**src/rtl/rc4_message_readout_if.sv**
```systemverilog
// rtl/rc4_message_readout_if.sv - byte stream from the message readout toward the display/UART sink
interface rc4_message_readout_if;
  logic [7:0] out_data;
  logic       out_valid;
  logic       out_ready;

  modport master (output out_data, output out_valid, input out_ready);
  modport slave  (input out_data, input out_valid, output out_ready);
endinterface

```
**src/rtl/rc4_message_readout.sv**
```systemverilog
// rtl/rc4_message_readout.sv - latches the RC4 search result and streams the decrypted message from d_mem
module rc4_message_readout #(
  parameter int MSG_LEN    = 32,
  parameter int ADDR_WIDTH = 8
) (
  input  logic                  clk,
  input  logic                  reset,
  input  logic                  start,
  input  logic                  key_found,
  input  logic [23:0]           secret_key,
  output logic [ADDR_WIDTH-1:0] d_mem_addr,
  input  logic [7:0]            d_mem_data_out,
  rc4_message_readout_if.master out_if,
  output logic [23:0]           key_out,
  output logic                  busy,
  output logic                  done,
  output logic                  msg_ok
);

  typedef enum logic [2:0] {IDLE, READ, WAIT, SEND, DONE} state_t;

  localparam logic [ADDR_WIDTH-1:0] LAST_IDX = ADDR_WIDTH'(MSG_LEN - 1);

  state_t                state;
  logic [ADDR_WIDTH-1:0] idx;
  logic                  start_d;
  logic                  start_rise;
  logic                  byte_ok;

  assign start_rise = start && !start_d;
  assign byte_ok    = (d_mem_data_out == 8'h20) ||
                      ((d_mem_data_out >= 8'h61) && (d_mem_data_out <= 8'h7A));

  // start_d comes out of reset high so a done flag already up at reset release is not an edge.
  always_ff @(posedge clk or posedge reset) begin
    if (reset) begin
      state            <= IDLE;
      start_d          <= 1'b1;
      idx              <= '0;
      d_mem_addr       <= '0;
      out_if.out_data  <= 8'h00;
      out_if.out_valid <= 1'b0;
      key_out          <= 24'h000000;
      busy             <= 1'b0;
      done             <= 1'b0;
      msg_ok           <= 1'b0;
    end else begin
      start_d <= start;
      case (state)
        IDLE: begin
          if (start_rise) begin
            key_out <= secret_key;
            if (key_found) begin
              idx        <= '0;
              d_mem_addr <= '0;
              msg_ok     <= 1'b1;
              busy       <= 1'b1;
              state      <= READ;
            end else begin
              msg_ok <= 1'b0;
              done   <= 1'b1;
              state  <= DONE;
            end
          end
        end
        READ: state <= WAIT;
        WAIT: begin
          out_if.out_data  <= d_mem_data_out;
          out_if.out_valid <= 1'b1;
          if (!byte_ok) msg_ok <= 1'b0;
          state <= SEND;
        end
        SEND: begin
          if (out_if.out_ready) begin
            out_if.out_valid <= 1'b0;
            if (idx == LAST_IDX) begin
              busy  <= 1'b0;
              done  <= 1'b1;
              state <= DONE;
            end else begin
              idx        <= idx + 1'b1;
              d_mem_addr <= idx + 1'b1;
              state      <= READ;
            end
          end
        end
        DONE: state <= DONE;
        default: state <= IDLE;
      endcase
    end
  end

endmodule

```
**src/flat_wrapper.sv**
```systemverilog
// flat-port wrapper written by rule: the top's interface ports become plain ports
module rc4_message_readout_flat 
#(
  parameter int MSG_LEN    = 32,
  parameter int ADDR_WIDTH = 8
)
  (clk, reset, start, key_found, secret_key, d_mem_addr, d_mem_data_out, key_out, busy, done, msg_ok, out_if_out_data, out_if_out_valid, out_if_out_ready);
  rc4_message_readout_if out_if_i ();
  input  logic clk;
  input  logic reset;
  input  logic start;
  input  logic key_found;
  input  logic [23:0] secret_key;
  output logic [ADDR_WIDTH-1:0] d_mem_addr;
  input  logic [7:0] d_mem_data_out;
  output logic [23:0] key_out;
  output logic busy;
  output logic done;
  output logic msg_ok;
  output wire logic [$bits(out_if_i.out_data)-1:0] out_if_out_data;
  output wire logic [$bits(out_if_i.out_valid)-1:0] out_if_out_valid;
  input wire logic [$bits(out_if_i.out_ready)-1:0] out_if_out_ready;
  assign out_if_out_data = out_if_i.out_data;
  assign out_if_out_valid = out_if_i.out_valid;
  assign out_if_i.out_ready = out_if_out_ready;
  rc4_message_readout #(.MSG_LEN(MSG_LEN), .ADDR_WIDTH(ADDR_WIDTH)) u_core (.clk(clk), .reset(reset), .start(start), .key_found(key_found), .secret_key(secret_key), .d_mem_addr(d_mem_addr), .d_mem_data_out(d_mem_data_out), .out_if(out_if_i), .key_out(key_out), .busy(busy), .done(done), .msg_ok(msg_ok));
endmodule
```
**config.mk**
```make
export PLATFORM = ihp-sg13g2
export DESIGN_NAME = rc4_message_readout_flat
export DESIGN_NICKNAME = d
export VERILOG_FILES = /design/src/rtl/rc4_message_readout_if.sv /design/src/rtl/rc4_message_readout.sv /design/src/flat_wrapper.sv
export SDC_FILE = /design/constraint.sdc
export NUM_CORES = 1
export LEC_CHECK = 0
export BUFFER_PORTS_ARGS = -buffer_cell sg13g2_buf_1
export CORE_AREA = 18 18 129 132
export CTS_CLUSTER_SIZE = 5
export DETAILED_ROUTE_END_ITERATION = 10
export DIE_AREA = 0 0 147 150
export PLACE_DENSITY = 0.64
export SLEW_MARGIN = 15
export SYNTH_ARGS = -nofsm -noshare
export SYNTH_HDL_FRONTEND = slang
export SYNTH_SLANG_ARGS = --single-unit
```
**constraint.sdc**
```tcl
create_clock -name clk -period 1.6 [get_ports clk]
set_input_delay 0.24 -clock clk [delete_from_list [all_inputs] [get_ports clk]]
set_output_delay 0.24 -clock clk [all_outputs]
set_load 0.02 [all_outputs]
```
==> results.ini, run 1 <==
[timing]
hold_slack_ns=0.157
final-hold-violation-count=0
worst_slack_ns=0.340
worst-slew-pin-transition_ns=0.462
post-route-min-period_ns=1.26
timing.final.max_slew_violations=0
finalCritPeriodShare=0.788
fanout_violations=0
clock-skew-final_ns=0.00331
setup-violations-final=0
slew_headroom=0.816
grt_setup_unrepaired=no
highest_achievable_clock_rate_mhz=793
totalNegativeSetupSlack_ns=0

[synth]
synth.cells.most_frequent=48 x dfrbpq_1, 28 x mux2_1, 21 x o21ai_1
synthXorXnorAreaFrac=0
count_of_distinct_cell_types_in_the_synthesized_netlist=26
synth_area_leaders=dfrbpq_1 61%, mux2_1 13%, o21ai_1 4.9%, nand2_1 2.3%, mux2_2 2.1%
netlist_area_sq_mm=0.00386
yosys-mux-area-fraction=0.152
synth_top_cell_area_share=0.609
yosys_warnings=1
synth_top_area_cell=dfrbpq_1
synth_ff_type=dfrbpq_1
syn_inst=176
ys_seq_area_frac=0.609
synth_compound_area_frac=0.0884
synthesis.nets=213
postSynthAreaPerCell_sq_um=21.9
dominant_combinational_cell_family_by_area_after_synthesis=multiplexers
number_of_register_bits_inferred_by_synthesis=48
synthSimpleGateAreaFrac=0.114
most_frequent_cell_after_synthesis=dfrbpq_1

[place]
count_of_buffers_inserted_at_the_top_level_ports=80
routabilityCongestion=0.502
dp_hpwl_microns=6280
place_ws_ns=0.250

[worst_setup_path]
setup.worst_path.start_class=register
crit_type=reg -> reg
crit_path_top_delay_cell=dfrbpq_1
worst-path-buf-inv=1
path_delay_family=compound AO/OA/AOI/OAI gates
cp_max_fanout=7
arr_time_crit_path_ns=1.37
critPathMostFrequentCell=o21ai_1
max_stage_delay_ns=0.24
cp.required_ns=1.71
cp_cell_sequence=nor2_2 -> nand4_1 -> a21o_1 -> buf_1 -> o21ai_1 -> o21ai_1
end_kind=register

[final_layout]
flow.area_growth_from_synthesis_pct=20.3
final_core_utilization=0.384
seqCellArea_sq_mm=0.00235
num_antenna_cells=0
final_layout_size_suffix_gt1_frac=0.0830
final_nets=316
multi_input_gate_area_sq_mm=0.00137
n_fill_cell=748

[drt]
drt_first_iter_violations=76
drc_errors=0
avgRoutedWirePerCell_microns=28.0
wl_microns=7750
detail_route.wirelength.metal2_microns=4070
metal4_wirelength_microns=51
drt.antenna.violating_nets=0
num_vias=1580
metal3RoutedLength_microns=3630
drt_pass1_iterations=4
post_drt_via_cell_ratio=5.70

[floorplanning]
floorplan.core_area_sq_mm=0.0121
chipWidth_microns=147
start_util=0.319
die_h_microns=150
floorplan.io_pins=81
tap_cells=0
rows=29
floorplan.die_area_sq_mm=0.0221

[run_status]
outcome=complete, no violations

[clock_network]
worstSkewPairLatency_ns=0.23
post_cts_resize_count=0
cts.sink_count=48
tritoncts=done
clockBufferDepth=2
cts_buffers=9
postCtsSetupRepairBufs=0
clkSlewWorstSetupHoldPaths_ns=0.04
buffer_cell_driving_the_clock_tree_root=buf_4
cts-hold-fix-buffers=0
cts_htree_levels=3

[pwr]
peakVddDrop_mv=8.63
p_leak_nw=490
cellPowerDensity_mw_per_mm2=860

[global_route]
grt_start_max_net_pins=9
global_route_wire_length_before_repair_microns=11900
antenna_violations_before_repair=0
grt.overflow.total=0
grt_pass1_vias=1709
groute.usage.overall=0.0503

[min_path]
hold_class=in -> reg

[run]
maxCapViolations=0

==> worst register-to-register path: stages (launching register included) <==
cell and delay, ns:
dfrbpq_1 0.24, nor2_2 0.15, nand4_1 0.19, a21o_1 0.23, buf_1 0.15, o21ai_1 0.12, o21ai_1 0.06
==> routing by layer <==
metal	GRT usage	share of wire	vias up
Metal1	-	-	865
Metal4	0	0.0066	0
Metal3	0.0790	0.47	8
Metal5	0	0	-
Metal2	0.129	0.52	707
==> cell usage in the layout, fill, tap and decap left out, drive strengths merged <==
cell,count
a21o,4
a21oi,7
a221oi,1
a22oi,2
and2,4
buf,107
dfrbpq,48
inv,7
mux2,32
nand2,13
nand2b,1
nand3,8
nand3b,1
nand4,2
nor2,9
nor2b,3
nor3,2
nor4,2
o21ai,21
or2,2
or4,1
==> cell type report <==
class	instances	share of cell area
Sequential cell	48	0.507
Multi-Input combinational cell	115	0.295
Timing Repair Buffer	98	0.162
Clock buffer	9	0.0281
Inverter	7	0.00821
==> cell families (layout without fill, tap and decap cells) <==
logic type / after synthesis / in the layout
and+or+nand+nor: 48 / 48
DFF: 48 / 48
muxes: 32 / 32
AOI/OAI and AO/OA: 35 / 35
buffers and inverters: 13 / 114
==> per-stage QoR <==
stage,area [sq um],total power [mW],std cells
after floorplan,3860,3.17,176
after global placement,4510,3.57,268
after detailed placement,4510,3.58,268
after CTS,4640,4.05,277
after global routing,4640,4.21,277
final,4640,3.99,277
==> power breakdown <==
| part | internal, mW | total [mW] | switching, mW |
|---|---|---|---|
| Clock | 0.207 | 0.451 | 0.244 |
| Sequential | 2.26 | 2.43 | 0.170 |
| Combinational | 0.476 | 1.11 | 0.633 |
| Total | 2.94 | 3.99 | 1.05 |
==> final timing paths <==
path	cells after the start	start	to	slack (ns)
setup / recovery	6	u_core.state[0]$_DFFE_PP0P_	u_core.busy$_DFFE_PP0P_	0.34
hold / removal	2	start	u_core.start_d$_DFF_PP1_	0.16
setup reg to reg	6	u_core.state[0]$_DFFE_PP0P_	u_core.busy$_DFFE_PP0P_	0.34
hold reg to reg	1	u_core.done$_DFFE_PP0P_	u_core.done$_DFFE_PP0P_	0.29
max in group asynchronous	4	reset	u_core.d_mem_addr[0]$_DFFE_PP0P_	0.86
min in group asynchronous	2	reset	u_core.d_mem_addr[6]$_DFFE_PP0P_	0.45
==> sequential cells by signal, summed over array words and instances (netlist names) <==
signal / cells
u_core.out_if.out_data: 8
u_core.msg_ok: 1
u_core.out_if.out_valid: 1
u_core.start_d: 1
u_core.done: 1
u_core.busy: 1
u_core.d_mem_addr: 8
u_core.state: 3
u_core.key_out: 24
No activity file was read; power rests on OpenSTA's default activity.
==> run 2: changes to the inputs <==
--- a/config.mk
+++ b/config.mk
@@ -10,7 +10,7 @@
 export CTS_CLUSTER_SIZE = 5
 export DETAILED_ROUTE_END_ITERATION = 10
 export DIE_AREA = 0 0 147 150
-export PLACE_DENSITY = 0.64
+export PLACE_DENSITY = 0.66
 export SLEW_MARGIN = 15
 export SYNTH_ARGS = -nofsm -noshare
 export SYNTH_HDL_FRONTEND = slang
==> constraint.sdc (replaced) <==
create_clock -name clk -period 1.1 [get_ports clk]
set_input_delay 0.165 -clock clk [delete_from_list [all_inputs] [get_ports clk]]
set_output_delay 0.165 -clock clk [all_outputs]
set_load 0.02 [all_outputs]
==> results.ini, run 2 (synthesized netlist as in run 1, its figures left out) <==
[timing]
worst-slew-pin-transition_ns=0.221
slew_headroom=0.912
timing.final.max_slew_violations=0
fanout_violations=0
grt_setup_unrepaired=yes
post-route-min-period_ns=1.03
hold_slack_ns=0.0852
clock-skew-final_ns=0.00464
final-hold-violation-count=0
finalCritPeriodShare=0.938
highest_achievable_clock_rate_mhz=969
setup-violations-final=0

[drt]
drt.antenna.violating_nets=0
metal3RoutedLength_microns=3660
wl_microns=7900
num_vias=1651
post_drt_via_cell_ratio=5.49
drc_errors=0
drt_first_iter_violations=62
detail_route.wirelength.metal2_microns=4220
avgRoutedWirePerCell_microns=26.3
top_signal_layer_used=Metal4
drt_pass1_iterations=4
metal4_wirelength_microns=21

[global_route]
grt_start_max_net_pins=9
global_route_wire_length_before_repair_microns=12000
antenna_violations_before_repair=0
grt.overflow.total=0
grt_pass1_vias=1761
groute.usage.overall=0.0501

[worst_setup_path]
cp_max_fanout=5
worst-path-buf-inv=1
critPathMostFrequentCell=o21ai_1
end_kind=register
cp_cell_sequence=or2_1 -> or4_1 -> buf_2 -> a21oi_1 -> o21ai_1 -> o21ai_1
cp.required_ns=1.19
crit_path_top_delay_cell=dfrbpq_1
setup.worst_path.start_class=register
arr_time_crit_path_ns=1.13
max_stage_delay_ns=0.22
path_delay_family=simple AND/OR/NAND/NOR gates
crit_type=reg -> reg

[clock_network]
buffer_cell_driving_the_clock_tree_root=buf_4
cts-hold-fix-buffers=0
cts_htree_levels=3
clockBufferDepth=2
cts.sink_count=48
cts_buffers=9
clkSlewWorstSetupHoldPaths_ns=0.05
worstSkewPairLatency_ns=0.23
tritoncts=done

[final_layout]
top_reg_by_flops=u_core.key_out
final_nets=340
n_fill_cell=754
most_common_cell_after_layout_fill_and_taps_aside=buf_1
mostFrequentLayoutCells=111 x buf_1, 46 x dfrbpq_1, 28 x mux2_1
final_layout_size_suffix_gt1_frac=0.106
num_antenna_cells=0
flow.area_growth_from_synthesis_pct=26.0
largestRegisters=u_core.key_out x24, u_core.d_mem_addr x8, u_core.out_if.out_data x8
largest_register_ff_count=24

[place]
count_of_buffers_inserted_at_the_top_level_ports=80
routabilityCongestion=0.504
dp_hpwl_microns=6310

[pwr]
p_leak_nw=476
power_mw=5.94
cellPowerDensity_mw_per_mm2=1220
peakVddDrop_mv=9.80

[floorplanning]
floorplan.io_pins=81
floorplan.die_area_sq_mm=0.0221
die_h_microns=150
start_util=0.319
chipWidth_microns=147
tap_cells=0
rows=29
floorplan.core_area_sq_mm=0.0121

[min_path]
hold_class=in -> reg

[run_status]
outcome=complete, no violations

[run]
maxCapViolations=0

run 2: cell type report:
class	instances	area (sq um)	share of cell area
Sequential cell	48	2360	0.484
Multi-Input combinational cell	115	1370	0.282
Timing Repair Buffer	122	965	0.199
Clock buffer	9	131	0.0269
Inverter	7	39.9	0.00821
run 2: layer usage:
metal | vias up | GRT usage
Metal1 | 913 | -
Metal2 | 728 | 0.124
Metal3 | 10 | 0.0818
Metal4 | 0 | 0
Metal5 | - | 0
run 2: power by group:
group	total (mW)	switching, mW	internal (mW)
clock network	0.659	0.358	0.301
logic	1.78	0.989	0.789
registers	3.50	0.212	3.29
total	5.94	1.56	4.38
run 2: worst paths after layout:
path                                                       start                          endpoint  slack, ns  cells after the start
worst max-delay path            u_core.d_mem_addr[7]$_DFFE_PP0P_  u_core.d_mem_addr[1]$_DFFE_PP0P_       0.07                      6
worst min-delay path                                       start          u_core.start_d$_DFF_PP1_       0.09                      2
worst max register to register  u_core.d_mem_addr[7]$_DFFE_PP0P_  u_core.d_mem_addr[1]$_DFFE_PP0P_       0.07                      6
worst min register to register           u_core.done$_DFFE_PP0P_           u_core.done$_DFFE_PP0P_       0.28                      1
max in group asynchronous                                  reset    u_core.key_out[23]$_DFFE_PP0P_       0.58                      4
min in group asynchronous                                  reset  u_core.d_mem_addr[5]$_DFFE_PP0P_       0.22                      2
run 2: repair_timing:
action / in CTS / in global routing
setup buffers: 0 / 12
resized for setup: 1 / 4
pin swaps: 2 / 4
gates cloned: 0 / 0
setup endpoints to repair: 6 / 18
run 2: stage by stage:
step	instances	area (sq um)	setup WS (ns)	util	TNS, ns
after floorplan	176	3860	0.0403	-	0
after global placement	280	4630	0.0314	0.382	0
after detailed placement	280	4630	-0.0339	0.382	-0.113
after CTS	289	4760	0.00265	0.393	0
after global routing	301	4860	-0.0279	0.402	-0.0905
final	301	4860	0.0679	0.402	0
==> run 3: changes to the inputs <==
--- a/config.mk
+++ b/config.mk
@@ -5,12 +5,13 @@
 export SDC_FILE = /design/constraint.sdc
 export NUM_CORES = 1
 export LEC_CHECK = 0
+export ABC_AREA = 1
 export BUFFER_PORTS_ARGS = -buffer_cell sg13g2_buf_1
-export CORE_AREA = 18 18 129 132
+export CORE_AREA = 18 18 132 135
 export CTS_CLUSTER_SIZE = 5
 export DETAILED_ROUTE_END_ITERATION = 10
-export DIE_AREA = 0 0 147 150
-export PLACE_DENSITY = 0.66
+export DIE_AREA = 0 0 150 153
+export PLACE_DENSITY = 0.63
 export SLEW_MARGIN = 15
 export SYNTH_ARGS = -nofsm -noshare
 export SYNTH_HDL_FRONTEND = slang
==> constraint.sdc (replaced) <==
create_clock -name clk -period 1 [get_ports clk]
set_input_delay 0.15 -clock clk [delete_from_list [all_inputs] [get_ports clk]]
set_output_delay 0.15 -clock clk [all_outputs]
set_load 0.02 [all_outputs]
==> results.ini, run 3 <==
[worst_setup_path]
timing.reg2reg.setup_slack_ns=0.03
critical_path_depth=10
critical_path.reg2reg.endpoint=u_core.d_mem_addr[5]$_DFFE_PP0P_
critical_path.startpoint=u_core.state[0]$_DFFE_PP0P_
cp.required_ns=1.12
end_kind=register
cp_max_fanout=3
critical_path.reg2reg.startpoint=u_core.state[0]$_DFFE_PP0P_
cp_cell_sequence=nor2_2 -> nand2_2 -> inv_1 -> nor2_2 -> buf_1 -> inv_1 -> nand3_1 -> nor2b_2 -> nand2_1 -> nand2_2
reg2reg_depth=10
setup.worst_path.start_class=register
arr_time_crit_path_ns=1.09
crit_path_top_delay_cell=dfrbpq_2
path_delay_family=simple AND/OR/NAND/NOR gates
cp-endpoint=u_core.d_mem_addr[5]$_DFFE_PP0P_
max_stage_delay_ns=0.20
worst-path-buf-inv=3
crit_type=reg -> reg

[timing]
finalCritPeriodShare=0.969
fanout_violations=0
clock-skew-final_ns=0.00654
setup-violations-final=0
worst-slew-pin-transition_ns=0.217
highest_achievable_clock_rate_mhz=1030
grt_setup_unrepaired=yes
timing.final.max_slew_violations=0
totalNegativeSetupSlack_ns=0
final-hold-violation-count=0
slew_headroom=0.913
post-route-min-period_ns=0.969

[run_status]
outcome=complete, no violations

[final_layout]
num_antenna_cells=0
largestRegisters=u_core.key_out x24, u_core.d_mem_addr x8, u_core.out_if.out_data x8
mostFrequentLayoutCells=124 x buf_1, 43 x dfrbpq_1, 29 x mux2_1
final_design_area_no_fill_sq_mm=0.00524
final_layout_size_suffix_gt1_frac=0.172
largest_register_ff_count=24
top_reg_by_flops=u_core.key_out
most_common_cell_after_layout_fill_and_taps_aside=buf_1
final_nets=380
flow.area_growth_from_synthesis_pct=28.6

[global_route]
groute.usage.overall=0.0481
global_route_wire_length_before_repair_microns=12300
antenna_violations_before_repair=0
grt_start_max_net_pins=9
grt.overflow.total=0
grt_pass1_vias=1959

[synth]
netlist_area_sq_mm=0.00407
most_frequent_cell_after_synthesis=dfrbpq_1
count_of_distinct_cell_types_in_the_synthesized_netlist=24
synth_area_leaders=dfrbpq_1 58%, mux2_1 13%, nand2_1 4.8%, nand2_2 4.3%, nand3_1 3.8%
yosys_warnings=1
synth.cells.most_frequent=48 x dfrbpq_1, 29 x mux2_1, 27 x nand2_1
synth_top_area_cell=dfrbpq_1
ys_seq_area_frac=0.577
synthesis.nets=247
syn_inst=210
synth_ff_type=dfrbpq_1
synth_top_cell_area_share=0.577
postSynthAreaPerCell_sq_um=19.4
number_of_register_bits_inferred_by_synthesis=48

[floorplanning]
die_h_microns=153
floorplan.die_area_sq_mm=0.0230
start_util=0.316
floorplan.core_area_sq_mm=0.0129
chipWidth_microns=150
floorplan.io_pins=81
rows=30
tap_cells=0

[pwr]
power_mw=7.29
peakVddDrop_mv=14.0
p_leak_nw=504
cellPowerDensity_mw_per_mm2=1390

[clock_network]
worstSkewPairLatency_ns=0.23
clkSlewWorstSetupHoldPaths_ns=0.05
buffer_cell_driving_the_clock_tree_root=buf_4
cts_htree_levels=3
cts_buffers=9
tritoncts=done
cts.sink_count=48
clockBufferDepth=2

[run]
maxCapViolations=0

[place]
count_of_buffers_inserted_at_the_top_level_ports=80
placed_area_sq_mm=0.00497
dp_hpwl_microns=6590
routabilityCongestion=0.468

[drt]
metal4_wirelength_microns=20
drt.antenna.violating_nets=0
metal3RoutedLength_microns=3690
avgRoutedWirePerCell_microns=23.0
num_vias=1794
drt_pass1_iterations=4
wl_microns=7990
detail_route.wirelength.metal2_microns=4270
drc_errors=0
drt_first_iter_violations=80
post_drt_via_cell_ratio=5.16

[min_path]
hold_class=in -> reg

[run 3: cells by family (layout without fill, tap and decap cells)]
family	after synthesis	after routing	share of synthesized area
XOR/XNOR	1	1	0.00356
flip-flops	48	48	0.577
AND/OR/NAND/NOR	101	101	0.224
AO/OA/AOI/OAI	9	9	0.0218
buffers and inverters	22	160	0.0437
multiplexers	29	29	0.129
[run 3: area by class of cell]
type / instances / area, sq um
clock buffers: 16 / 181
fillers: 812 / 7660
inverters: 17 / 98.0
multi-input cells: 140 / 1570
flip-flops and latches: 48 / 2360
repair buffers: 127 / 1030
[run 3: what timing repair did]
item                       in CTS  in global routing
resized for setup               4                  9
hold buffers                    0                  0
cloned                          0                  0
hold endpoints to repair        0                  0
setup buffers                   1                  3
pin swaps                       1                  7
setup endpoints to repair       6                 34
[run 3: tightest hold or removal path: stages]
cell	delay, ns
buf_1	0.06
buf_1	0.06
inv_1	0.02
[run 3: worst min path at each step]
stage	to	start	cells after the start	slack (ns)
finish	u_core.start_d$_DFF_PP1_	start	3	0.1
global route	u_core.key_out[4]$_DFFE_PP0P_	secret_key[4]	2	0.08
CTS	u_core.start_d$_DFF_PP1_	start	3	0.09
detailed placement	u_core.done$_DFFE_PP0P_	u_core.done$_DFFE_PP0P_	1	0.29
global placement	u_core.done$_DFFE_PP0P_	u_core.done$_DFFE_PP0P_	1	0.28
floorplan	u_core.start_d$_DFF_PP1_	start	1	0.20
[run 3: through the flow]
step	setup WS [ns]	util	instances	hold slack [ns]
2_1_floorplan	0.0110	-	210	0.201
3_3_place_gp	0.00718	0.385	328	0.278
3_5_place_dp	-0.00998	0.385	328	0.287
4_1_cts	0.00248	0.401	345	0.0875
5_1_grt	-0.0594	0.406	348	0.0809
6_report	0.0309	0.406	348	0.0975
[run 3: layer usage]
metal	GRT usage	part of all wire	vias to the layer above
Metal5	0	0	-
Metal4	0	0.0025	0
Metal3	0.0801	0.46	7
Metal2	0.115	0.53	778
Metal1	-	-	1009
[run 3: power by group]
part / internal [mW] / switching (mW)
sequential: 3.67 / 0.238
clock: 0.410 / 0.427
combinational: 1.13 / 1.41
